**src/rtl/genius_controller.sv**
```systemverilog
// genius_controller: Simon-style game flow. Plays the first `level` colours of the
// sequence memory, then checks the player's presses against it.
module genius_controller #(
    parameter int SHOW_CYCLES    = 4,
    parameter int GAP_CYCLES     = 2,
    parameter int TIMEOUT_CYCLES = 16
) (
    input  logic       clk,
    input  logic       rst_n,
    input  logic       start_i,
    input  logic       btn_valid_i,
    input  logic [1:0] btn_color_i,
    input  logic [1:0] seq_color_i,
    output logic [3:0] seq_index_o,
    output logic       led_on_o,
    output logic [1:0] led_color_o,
    output logic       input_ready_o,
    output logic [4:0] level_o,
    output logic       win_o,
    output logic       game_over_o
);
    localparam int MAX_SG = SHOW_CYCLES > GAP_CYCLES ? SHOW_CYCLES : GAP_CYCLES;
    localparam int MAX_C  = MAX_SG > TIMEOUT_CYCLES ? MAX_SG : TIMEOUT_CYCLES;
    localparam int TW     = $clog2(MAX_C) + 1;
    localparam logic [TW-1:0] SHOW_LD = TW'(SHOW_CYCLES - 1);
    localparam logic [TW-1:0] GAP_LD  = TW'(GAP_CYCLES - 1);
    localparam logic [TW-1:0] TO_LD   = TW'(TIMEOUT_CYCLES - 1);

    typedef enum logic [2:0] {IDLE, SHOW_ON, SHOW_OFF, PAUSE, WAIT_INPUT, LOSE, WIN} state_t;

    state_t        state_q, state_d;
    logic [TW-1:0] timer_q, timer_d;
    logic [3:0]    seq_index_q, seq_index_d;
    logic [4:0]    level_q, level_d;
    logic          win_q, win_d, game_over_q, game_over_d;
    logic          led_on_q, input_ready_q;
    logic          last, tz;

    assign last = seq_index_q == 4'(level_q - 5'd1);
    assign tz   = timer_q == '0;

    always_comb begin
        state_d     = state_q;
        timer_d     = tz ? timer_q : timer_q - 1'b1;
        seq_index_d = seq_index_q;
        level_d     = level_q;
        win_d       = win_q;
        game_over_d = game_over_q;
        case (state_q)
            IDLE, LOSE, WIN: if (start_i) begin
                state_d     = SHOW_ON;
                timer_d     = SHOW_LD;
                seq_index_d = '0;
                level_d     = 5'd1;
                win_d       = 1'b0;
                game_over_d = 1'b0;
            end
            SHOW_ON: if (tz) begin
                state_d = SHOW_OFF;
                timer_d = GAP_LD;
            end
            SHOW_OFF: if (tz) begin
                state_d     = last ? WAIT_INPUT : SHOW_ON;
                timer_d     = last ? TO_LD : SHOW_LD;
                seq_index_d = last ? 4'd0 : seq_index_q + 4'd1;
            end
            PAUSE: if (tz) begin
                state_d     = SHOW_ON;
                timer_d     = SHOW_LD;
                seq_index_d = '0;
            end
            WAIT_INPUT: begin
                // A press always wins over a timer expiring in the same cycle
                if (btn_valid_i) begin
                    if (btn_color_i != seq_color_i) begin
                        state_d     = LOSE;
                        seq_index_d = '0;
                        game_over_d = 1'b1;
                    end else if (!last) begin
                        seq_index_d = seq_index_q + 4'd1;
                        timer_d     = TO_LD;
                    end else if (level_q == 5'd16) begin
                        state_d     = WIN;
                        seq_index_d = '0;
                        win_d       = 1'b1;
                    end else begin
                        state_d     = PAUSE;
                        seq_index_d = '0;
                        level_d     = level_q + 5'd1;
                        timer_d     = GAP_LD;
                    end
                end else if (tz) begin
                    state_d     = LOSE;
                    seq_index_d = '0;
                    game_over_d = 1'b1;
                end
            end
            default: state_d = IDLE;
        endcase
    end

    always_ff @(posedge clk or negedge rst_n) begin
        if (!rst_n) begin
            state_q       <= IDLE;
            timer_q       <= '0;
            seq_index_q   <= '0;
            level_q       <= '0;
            win_q         <= 1'b0;
            game_over_q   <= 1'b0;
            led_on_q      <= 1'b0;
            input_ready_q <= 1'b0;
        end else begin
            state_q       <= state_d;
            timer_q       <= timer_d;
            seq_index_q   <= seq_index_d;
            level_q       <= level_d;
            win_q         <= win_d;
            game_over_q   <= game_over_d;
            led_on_q      <= state_d == SHOW_ON;
            input_ready_q <= state_d == WAIT_INPUT;
        end
    end

    assign seq_index_o   = seq_index_q;
    assign led_on_o      = led_on_q;
    assign led_color_o   = led_on_q ? seq_color_i : 2'd0;
    assign input_ready_o = input_ready_q;
    assign level_o       = level_q;
    assign win_o         = win_q;
    assign game_over_o   = game_over_q;
endmodule

```
**config.mk**
```make
export PLATFORM = ihp-sg13g2
export DESIGN_NAME = genius_controller
export DESIGN_NICKNAME = d
export VERILOG_FILES = /design/src/rtl/genius_controller.sv
export SDC_FILE = /design/constraint.sdc
export NUM_CORES = 1
export LEC_CHECK = 0
export BUFFER_PORTS_ARGS = -buffer_cell sg13g2_buf_2
export CORE_AREA = 35 35 99 117
export DETAILED_ROUTE_END_ITERATION = 8
export DIE_AREA = 0 0 134 152
export PLACE_DENSITY_LB_ADDON = 0.25
export SLEW_MARGIN = 10
export SYNTH_ARGS = -nofsm -noshare
export SYNTH_HDL_FRONTEND = slang
export SYNTH_SLANG_ARGS = --single-unit
```
**constraint.sdc**
```tcl
create_clock -name clk -period 1.1 [get_ports clk]
set_input_delay 0.165 -clock clk [delete_from_list [all_inputs] [get_ports clk]]
set_output_delay 0.165 -clock clk [all_outputs]
set_load 0.03 [all_outputs]
```
==> results of run 1 <==
==> routing by layer <==
| metal | vias up | global-route usage, % |
|---|---|---|
| Metal1 | 844 | - |
| Metal2 | 778 | 11.61 |
| Metal3 | 110 | 6.122 |
| Metal4 | 0 | 0.1942 |
| Metal5 | - | 0 |
==> logic make-up (layout without fill, tap and decap cells) <==
family / after synthesis / after routing
multiplexers: 3 / 3
AND/OR/NAND/NOR: 73 / 73
XOR/XNOR: 10 / 10
buffers and inverters: 14 / 125
AO/OA/AOI/OAI: 47 / 47
flip-flops: 21 / 21
==> layout by cell type (no fill, tap or decap), types with 4 or more instances in the layout <==
| cell | instances |
|---|---|
| nor2b_1 | 6 |
| nor3_2 | 6 |
| buf_1 | 63 |
| nor2_1 | 4 |
| and2_1 | 6 |
| xnor2_1 | 6 |
| nor2_2 | 4 |
| nand4_1 | 4 |
| a21oi_2 | 12 |
| dfrbpq_1 | 11 |
| buf_4 | 8 |
| dfrbpq_2 | 10 |
| nand2b_1 | 6 |
| nand2_1 | 7 |
| a21o_1 | 10 |
| buf_2 | 39 |
| nand3_1 | 10 |
| xor2_1 | 4 |
| inv_1 | 10 |
| o21ai_1 | 15 |
| a22oi_1 | 5 |
==> critical path, stage by stage, from the launching register on <==
cell and delay, ns:
dfrbpq_2 0.20, xor2_1 0.15, xnor2_1 0.13, buf_2 0.10
a21oi_2 0.07, buf_1 0.10, nor3_2 0.14, buf_2 0.13
o21ai_1 0.09, o21ai_1 0.06
==> registers in the layout, indices dropped and copies added, names as in the netlist <==
name	flops
led_on_o	1
game_over_o	1
state_q	3
seq_index_o	4
timer_q	5
input_ready_o	1
win_o	1
level_o	5
==> cell type report <==
class                           instances  area, um^2  area share (%)
Sequential cell                        21        1047           28.92
Inverter                               10       59.88           1.654
Timing Repair Buffer                  107       901.8           24.91
Clock inverter                          3       16.33          0.4511
Multi-Input combinational cell        133        1522           42.06
Clock buffer                            5       72.58           2.005
==> repair_timing <==
item,in CTS,in global routing
cloned,0,0
setup buffers,12,13
gates resized for setup,21,20
setup endpoints to repair,18,21
pin swaps,22,18
==> worst paths after layout <==
kind	startpoint	to	cells past startpoint
min in group clk	game_over_o$_DFFE_PN0P_	game_over_o$_DFFE_PN0P_	2
min reg2reg	game_over_o$_DFFE_PN0P_	game_over_o$_DFFE_PN0P_	2
min	rst_n	level_o[4]$_DFFE_PN0P_	1
max in group asynchronous	rst_n	seq_index_o[1]$_DFFE_PN0P_	2
max	level_o[3]$_DFFE_PN0P_	level_o[3]$_DFFE_PN0P_	9
max reg2reg	level_o[3]$_DFFE_PN0P_	level_o[3]$_DFFE_PN0P_	9
==> per-stage QoR <==
step | area, um^2 | utilization, % | total power, mW | TNS [ns] | setup slack [ns]
finish | 3620 | 75.00 | 3.608 | -2.198 | -0.2064
global route | 3620 | 75.00 | 3.804 | -3.865 | -0.3049
CTS | 3469 | 71.88 | 3.387 | -1.121 | -0.1157
detailed placement | 3173 | 65.75 | 2.874 | -1.620 | -0.1542
global placement | 3173 | 65.75 | 2.810 | -0.8579 | -0.1087
floorplan | 2556 | - | 2.349 | -0.4716 | -0.1426
==> power by group through the flow <==
stage / Combinational [mW] / Clock [mW] / Sequential [mW]
floorplan: 0.828 / 0 / 1.52
CTS: 1.56 / 0.372 / 1.45
finish: 1.79 / 0.360 / 1.46
detailed placement: 1.41 / 0 / 1.46
global placement: 1.36 / 0 / 1.45
global route: 1.92 / 0.402 / 1.48
==> impl_metrics.ini, run 1 <==
[die]
die_x_um = 134
ioPinCount = 23
die_y_um = 152
core_um2 = 4826
die-area_um2 = 20370
taps = 0
num_rows = 20
initial_core_util_pct = 52.44

[setup_path]
path_max_fanout = 3
path_class = flop to flop
arrival_ns = 1.37
startpoint_type = flop
cp-end-kind = flop
required_ns = 1.16
reg2reg_slack_ns = -0.21

[power]
switching_share_pct = 35.47
max-vdd-ir-drop_mv = 12.09
p_clk_share_pct = 10.0
combPwrFrac_pct = 49.5
p_per_area_nw_per_um2 = 996.9
pwr-share-seq_pct = 40.5
internal-power_mw = 2.328
p_switching_mw = 1.280
p_leak_nw = 97.76

[placed_design]
io_buffers = 22
detailed_place_hpwl_um = 4971
finalWeightedCongestion = 0.5444
dp_cells = 249

[timing]
final_max_slew_viol_count = 0
layout_min_cycle_time_ns = 1.306
worst_pin_slew_ns = 0.2383
postLayoutSetupSlackWorst_ns = -0.2064
slew_headroom_pct = 90.50
rsz0062_at_grt = true
hold_slack_ns = 0.1970
fin_skew_ns = 0.007367
final_hold_viol_count = 0
post-route-period-util_pct = 118.8
drv_fanout = 0
max_clock_freq_ghz = 0.7655
setup_violations = 19

[routing]
wire_per_inst_um = 25.00
vias = 1732
wirelength_um = 6974
metal3_length_um = 2571
antenna_left = 0
drc_errors = 0
first_pass_iters = 4
metal4WireLength_um = 676
first_iter_violations = 125
wl_metal2_um = 3726
avgViaCountPerCell = 6.208
topRoutingLayerUsed = Metal4

[logic_synthesis]
synth_commonest_cells = 21 x dfrbpq_1, 15 x o21ai_1, 13 x a21oi_1
post-synth-top-count-cell = dfrbpq_1
synthMuxAreaShare_pct = 2.151
yosysSeqAreaShare_pct = 40.65
yosys_warnings = 1
synthesis.nets = 176
synthXorXnorAreaFrac_pct = 5.735
syn-cell-area_um2 = 2531
synth_top_area_share_pct = 40.65
synth_top_area_cell = dfrbpq_1
synth_cell_types = 33
syn_area_per_cell_um2 = 15.07
synth_compound_area_share_pct = 19.49
synth_flop_cell = dfrbpq_1
synthSimpleGateAreaFrac_pct = 27.39
synth_cells = 168
synth_area_leaders = dfrbpq_1 41%, o21ai_1 5.4%, a21o_1 5.0%, a21oi_1 4.7%, nand3_1 3.6%
synth_comb_area_leader = simple AND/OR/NAND/NOR gates
ys_seq_elements = 21

[cells_and_area]
nFillCells = 225
layout.nets = 286
antennaDiodeCount = 0
drive_gt1_share_pct = 32.26
syn_to_final_growth_pct = 43.01
final_cells = 279

[outcome]
status = finished, violations left
violations = setup timing

[clock_network]
hold_buffers = 0
numCtsBuffers = 5
cts-root-buf = buf_4
clk_path_buf_depth = 2
tritoncts = built
cts.sinks = 21
clk_pin_slew_worst_paths_ns = 0.05
htreeDepth = 2
clk_latency_ns = 0.20

[global_route]
grt_pass1_vias = 1602
grt_max_degree = 9
grt_pass1_wl_um = 10160
track_usage_pct = 4.347
antenna_found_initial = 0
grt_overflow_total = 0

[job]
cap_violations = 0

[min_path]
worstHoldPathType = primary input to asynchronous set/reset pin
Note: power is estimated with default switching activity, not from simulation.
==> run 2, diff against run 1 <==
CORE_AREA = 18 18 82 100   (was 35 35 99 117)
DIE_AREA = 0 0 100 118   (was 0 0 134 152)
==> run 2 against run 1 <==
Compared with the run above: worst hold slack improved by 0.016 ns; critical path depth decreased by 2; sequential cell count unchanged; highest routed layer unchanged; total power decreased by 1.5%; register-to-register slack about the same; routed wire length decreased by 12%; final cell count decreased by 6.8%; critical endpoint is now led_on_o$_DFF_PN0_; the flow still finishes with violations (setup timing); non-clock buffer count decreased by 19.
==> impl_metrics.ini, run 2 (synthesized netlist as in run 1, its figures left out) <==
[die]
initial_core_util_pct = 50.32
taps = 0
core_um2 = 5030
die_y_um = 118
die-area_um2 = 11800
die_x_um = 100
ioPinCount = 23
num_rows = 21

[global_route]
antenna_found_initial = 0
grtUsagemetal4_pct = 0.2418
grt_max_degree = 9
use_metal3_pct = 9.126
grt_overflow_total = 0
grt.busiest_layer = Metal2
grt_pass1_vias = 1477
use_metal2_pct = 19.51
track_usage_pct = 6.960
grt_pass1_wl_um = 9050

[routing]
drc_errors = 0
wire_per_inst_um = 23.55
first_iter_violations = 173
vias = 1589
wirelength_um = 6124
avgViaCountPerCell = 6.112
first_pass_iters = 6
antenna_left = 0

[timing]
rsz0062_at_grt = true
fin_skew_ns = 0.007727
worst_pin_slew_ns = 0.2142
final_hold_viol_count = 0
final_max_slew_viol_count = 0
setup_violations = 19
max_clock_freq_ghz = 0.7664
layout_min_cycle_time_ns = 1.305
drv_fanout = 0
postLayoutSetupSlackWorst_ns = -0.2049
hold_slack_ns = 0.2126
post-route-period-util_pct = 118.6
slew_headroom_pct = 91.46

[setup_path]
path_max_fanout = 4
critical-path-max-stage-delay_ns = 0.20
worstPathCellList = xor2_1 > xnor2_1 > a21o_2 > buf_2 > a221oi_1 > nand3b_1 > and3_1
cp-startpoint = seq_index_o[3]$_DFFE_PN0P_
slowest_stage = a21o_2
arrival_ns = 1.37
startpoint_type = flop
r2r_cells = 7
path_delay_family = compound AO/OA/AOI/OAI gates
required_ns = 1.17
crit_cells = 7
cp-end-kind = flop
path_class = flop to flop
critPathBufInv = 1
reg2reg_from = seq_index_o[3]$_DFFE_PN0P_

[clock_network]
tritoncts = built
cts-root-buf = buf_4
hold_buffers = 0
numCtsBuffers = 5
clk_latency_ns = 0.19
cts.sinks = 21
clk_path_buf_depth = 2
htreeDepth = 2
clk_pin_slew_worst_paths_ns = 0.05

[cells_and_area]
syn_to_final_growth_pct = 36.20
drive_gt1_share_pct = 30.38
nFillCells = 258
antennaDiodeCount = 0
layout_common_cells = 49 x buf_1, 33 x buf_2, 15 x o21ai_1
layout.nets = 267
layout_commonest_cell = buf_1

[placed_design]
io_buffers = 22
detailed_place_hpwl_um = 4440
finalWeightedCongestion = 0.4851

[power]
p_clk_share_pct = 10.0
combPwrFrac_pct = 48.8
switching_share_pct = 34.44
p_switching_mw = 1.224
p_leak_nw = 119.1
p_per_area_nw_per_um2 = 1031
max-vdd-ir-drop_mv = 7.143
pwr-share-seq_pct = 41.2
internal-power_mw = 2.330
total_power_mw = 3.555

[outcome]
violations = setup timing
status = finished, violations left

[job]
cap_violations = 0

[min_path]
worstHoldPathType = primary input to asynchronous set/reset pin
[run 2: per-layer routing]
| metal | wire length [um] | up-vias | share of wire [%] |
|---|---|---|---|
| Metal4 | 344 | 0 | 5.6 |
| Metal3 | 2164 | 53 | 35 |
| Metal1 | - | 804 | - |
| Metal5 | 0 | - | 0 |
| Metal2 | 3615 | 732 | 59 |
[run 2: worst reg2reg max path: stages (launching register included)]
cell and delay (ns):
dfrbpq_2 0.19, xor2_1 0.14, xnor2_1 0.14, a21o_2 0.20, buf_2 0.09, a221oi_1 0.16
nand3b_1 0.13, and3_1 0.13
[run 2: layout make-up]
class / count / area (um^2) / area share, %
Clock buffer: 5 / 72.58 / 2.105
Clock inverter: 3 / 16.33 / 0.4737
Inverter: 10 / 58.06 / 1.684
Multi-Input combinational cell: 133 / 1475 / 42.79
Sequential cell: 21 / 1047 / 30.37
Timing Repair Buffer: 88 / 778.4 / 22.58
[run 2: stage by stage]
stage | std cells | util [%] | area, um^2 | setup WS, ns | TNS, ns
after detailed placement | 243 | 62.12 | 3124 | -0.1204 | -1.252
after CTS | 255 | 64.83 | 3260 | -0.1176 | -1.305
final | 260 | 68.54 | 3447 | -0.2049 | -1.739
after floorplan | 168 | - | 2556 | -0.1426 | -0.4716
after global routing | 260 | 68.54 | 3447 | -0.3018 | -3.240
after global placement | 243 | 62.12 | 3124 | -0.1104 | -0.8389
[run 2: path summary, 6_finish.rpt]
kind / end / slack [ns]
worst max-delay path: led_on_o$_DFF_PN0_ / -0.20
worst min-delay path: level_o[4]$_DFFE_PN0P_ / 0.21
worst max register to register: led_on_o$_DFF_PN0_ / -0.20
worst min register to register: game_over_o$_DFFE_PN0P_ / 0.31
max in group asynchronous: state_q[0]$_DFF_PN0_ / 0.68
min in group clk: game_over_o$_DFFE_PN0P_ / 0.31
[run 2: power by group through the flow]
stage	Combinational, mW	Clock, mW	Sequential (mW)
after floorplan	0.828	0	1.52
after global placement	1.29	0	1.45
after detailed placement	1.35	0	1.46
after CTS	1.39	0.362	1.46
after global routing	1.86	0.392	1.48
final	1.73	0.357	1.46
[run 2: what timing repair did]
| action | in CTS | in global routing |
|---|---|---|
| setup buffers | 4 | 6 |
| setup endpoints to repair | 18 | 21 |
| resized for setup | 5 | 28 |
| pin swaps | 6 | 17 |
==> run 3, diff against run 2 <==
CORE_AREA = 18 18 89 92   (was 18 18 82 100)
CTS_BUF_LIST = sg13g2_buf_2 sg13g2_buf_4 sg13g2_buf_8   (was unset)
DIE_AREA = 0 0 107 110   (was 0 0 100 118)
==> run 3 against run 2 <==
Compared with the run above: final cell count grew 3.8%; sequential cell count is the same; core utilization grew 0.45 points; critical path type unchanged; the flow still finishes with violations (setup timing); first-iteration DRC count grew 14%.
==> impl_metrics.ini, run 3 (synthesized netlist as in run 1, its figures left out) <==
[outcome]
status = finished, violations left
violations = setup timing

[placed_design]
finalWeightedCongestion = 0.4572
place_ws_ns = -0.1685
io_buffers = 22
dpl_cell_area_um2 = 3146
detailed_place_hpwl_um = 4312

[setup_path]
reg2reg_slack_ns = -0.16
cp-end-kind = flop
arrival_ns = 1.34
worstPathCellList = xor2_1 > buf_1 > nor3_2 > a21o_1 > buf_2 > a221oi_1 > nand3b_1 > and3_1
startpoint_type = flop
r2r-end = led_on_o$_DFF_PN0_
required_ns = 1.18
reg2reg_from = level_o[3]$_DFFE_PN0P_
path_max_fanout = 4
path_class = flop to flop
slowest_stage = dfrbpq_2
cp-startpoint = level_o[3]$_DFFE_PN0P_
r2r_cells = 8
critical-path-max-stage-delay_ns = 0.20

[cells_and_area]
layout.nets = 277
drive_gt1_share_pct = 29.26
fin_area_um2 = 3496
layout_commonest_cell = buf_1
nFillCells = 243
antennaDiodeCount = 0
layout_common_cells = 62 x buf_1, 34 x buf_2, 15 x o21ai_1
syn_to_final_growth_pct = 38.14

[clock_network]
clk_path_buf_depth = 2
numCtsBuffers = 5
clk_latency_ns = 0.19
cts.sinks = 21
tritoncts = built
cts-root-buf = buf_4
clk_pin_slew_worst_paths_ns = 0.04
htreeDepth = 2

[global_route]
grt_pass1_vias = 1551
grt_max_degree = 9
grt_overflow_total = 0
antenna_found_initial = 0
grt_pass1_wl_um = 9064
track_usage_pct = 6.882

[routing]
wirelength_um = 5770
vias = 1590
first_pass_iters = 4
antenna_left = 0
drc_errors = 0
avgViaCountPerCell = 5.889
wire_per_inst_um = 21.37
first_iter_violations = 197

[timing]
worst_pin_slew_ns = 0.2319
layout_min_cycle_time_ns = 1.263
rsz0062_at_grt = true
slew_headroom_pct = 90.75
fin_skew_ns = 0.002802
final.setup.tns_ns = -1.842
setup_violations = 19
postLayoutSetupSlackWorst_ns = -0.1630
max_clock_freq_ghz = 0.7918
final_hold_viol_count = 0
final_max_slew_viol_count = 0
post-route-period-util_pct = 114.8
hold_slack_ns = 0.2163
drv_fanout = 0

[die]
initial_core_util_pct = 49.95
taps = 0
die_y_um = 110
ioPinCount = 23
die_x_um = 107
num_rows = 19
core_um2 = 5068
die-area_um2 = 11770

[job]
cap_violations = 0

[power]
total_power_mw = 3.553
p_leak_nw = 121.0
max-vdd-ir-drop_mv = 17.48
p_per_area_nw_per_um2 = 1016

[min_path]
worstHoldPathType = primary input to asynchronous set/reset pin
[run 3: layout make-up]
type / count / area, um^2 / area share, %
Sequential cell: 21 / 1051 / 30.05
Clock inverter: 3 / 16.33 / 0.4670
Timing Repair Buffer: 98 / 805.6 / 23.04
Clock buffer: 5 / 72.58 / 2.076
Multi-Input combinational cell: 133 / 1495 / 42.76
Inverter: 10 / 56.25 / 1.609
[run 3: critical path, delay by kind of cell (launching register included)]
kind,cells,cell delay (ns)
AO/OA/AOI/OAI,2,0.31
AND/OR/NAND/NOR,3,0.29
buffers and inverters,2,0.21
flip-flops,1,0.20
XOR/XNOR,1,0.14
[run 3: what timing repair did]
item,in CTS,in global routing
setup endpoints to repair,20,21
setup buffers,3,14
hold endpoints to repair,0,0
hold buffers,0,0
pin swaps,8,23
gates resized for setup,12,20
[run 3: how the worst max path moves through the flow]
stage / end / slack (ns)
floorplan: level_o[1]$_DFFE_PN0P_ / -0.14
global placement: led_on_o$_DFF_PN0_ / -0.13
detailed placement: input_ready_o$_DFF_PN0_ / -0.17
CTS: level_o[3]$_DFFE_PN0P_ / -0.14
global route: input_ready_o$_DFF_PN0_ / -0.24
finish: led_on_o$_DFF_PN0_ / -0.16
[run 3: routing by layer]
layer	up-vias	track usage [%]	wire, um
Metal1	822	-	-
Metal2	707	18.26	3162
Metal4	0	0.1196	354
Metal5	-	0	0
Metal3	61	9.952	2253
[run 3: report_power, final]
part | internal (mW) | switching [mW]
Combinational | 0.816 | 0.915
Sequential | 1.35 | 0.125
Clock | 0.176 | 0.174
[run 3: stage by stage]
step	util, %	instances
after floorplan	-	168
after global placement	62.08	247
after detailed placement	62.08	247
after CTS	65.41	258
after global routing	68.99	270
final	68.99	270
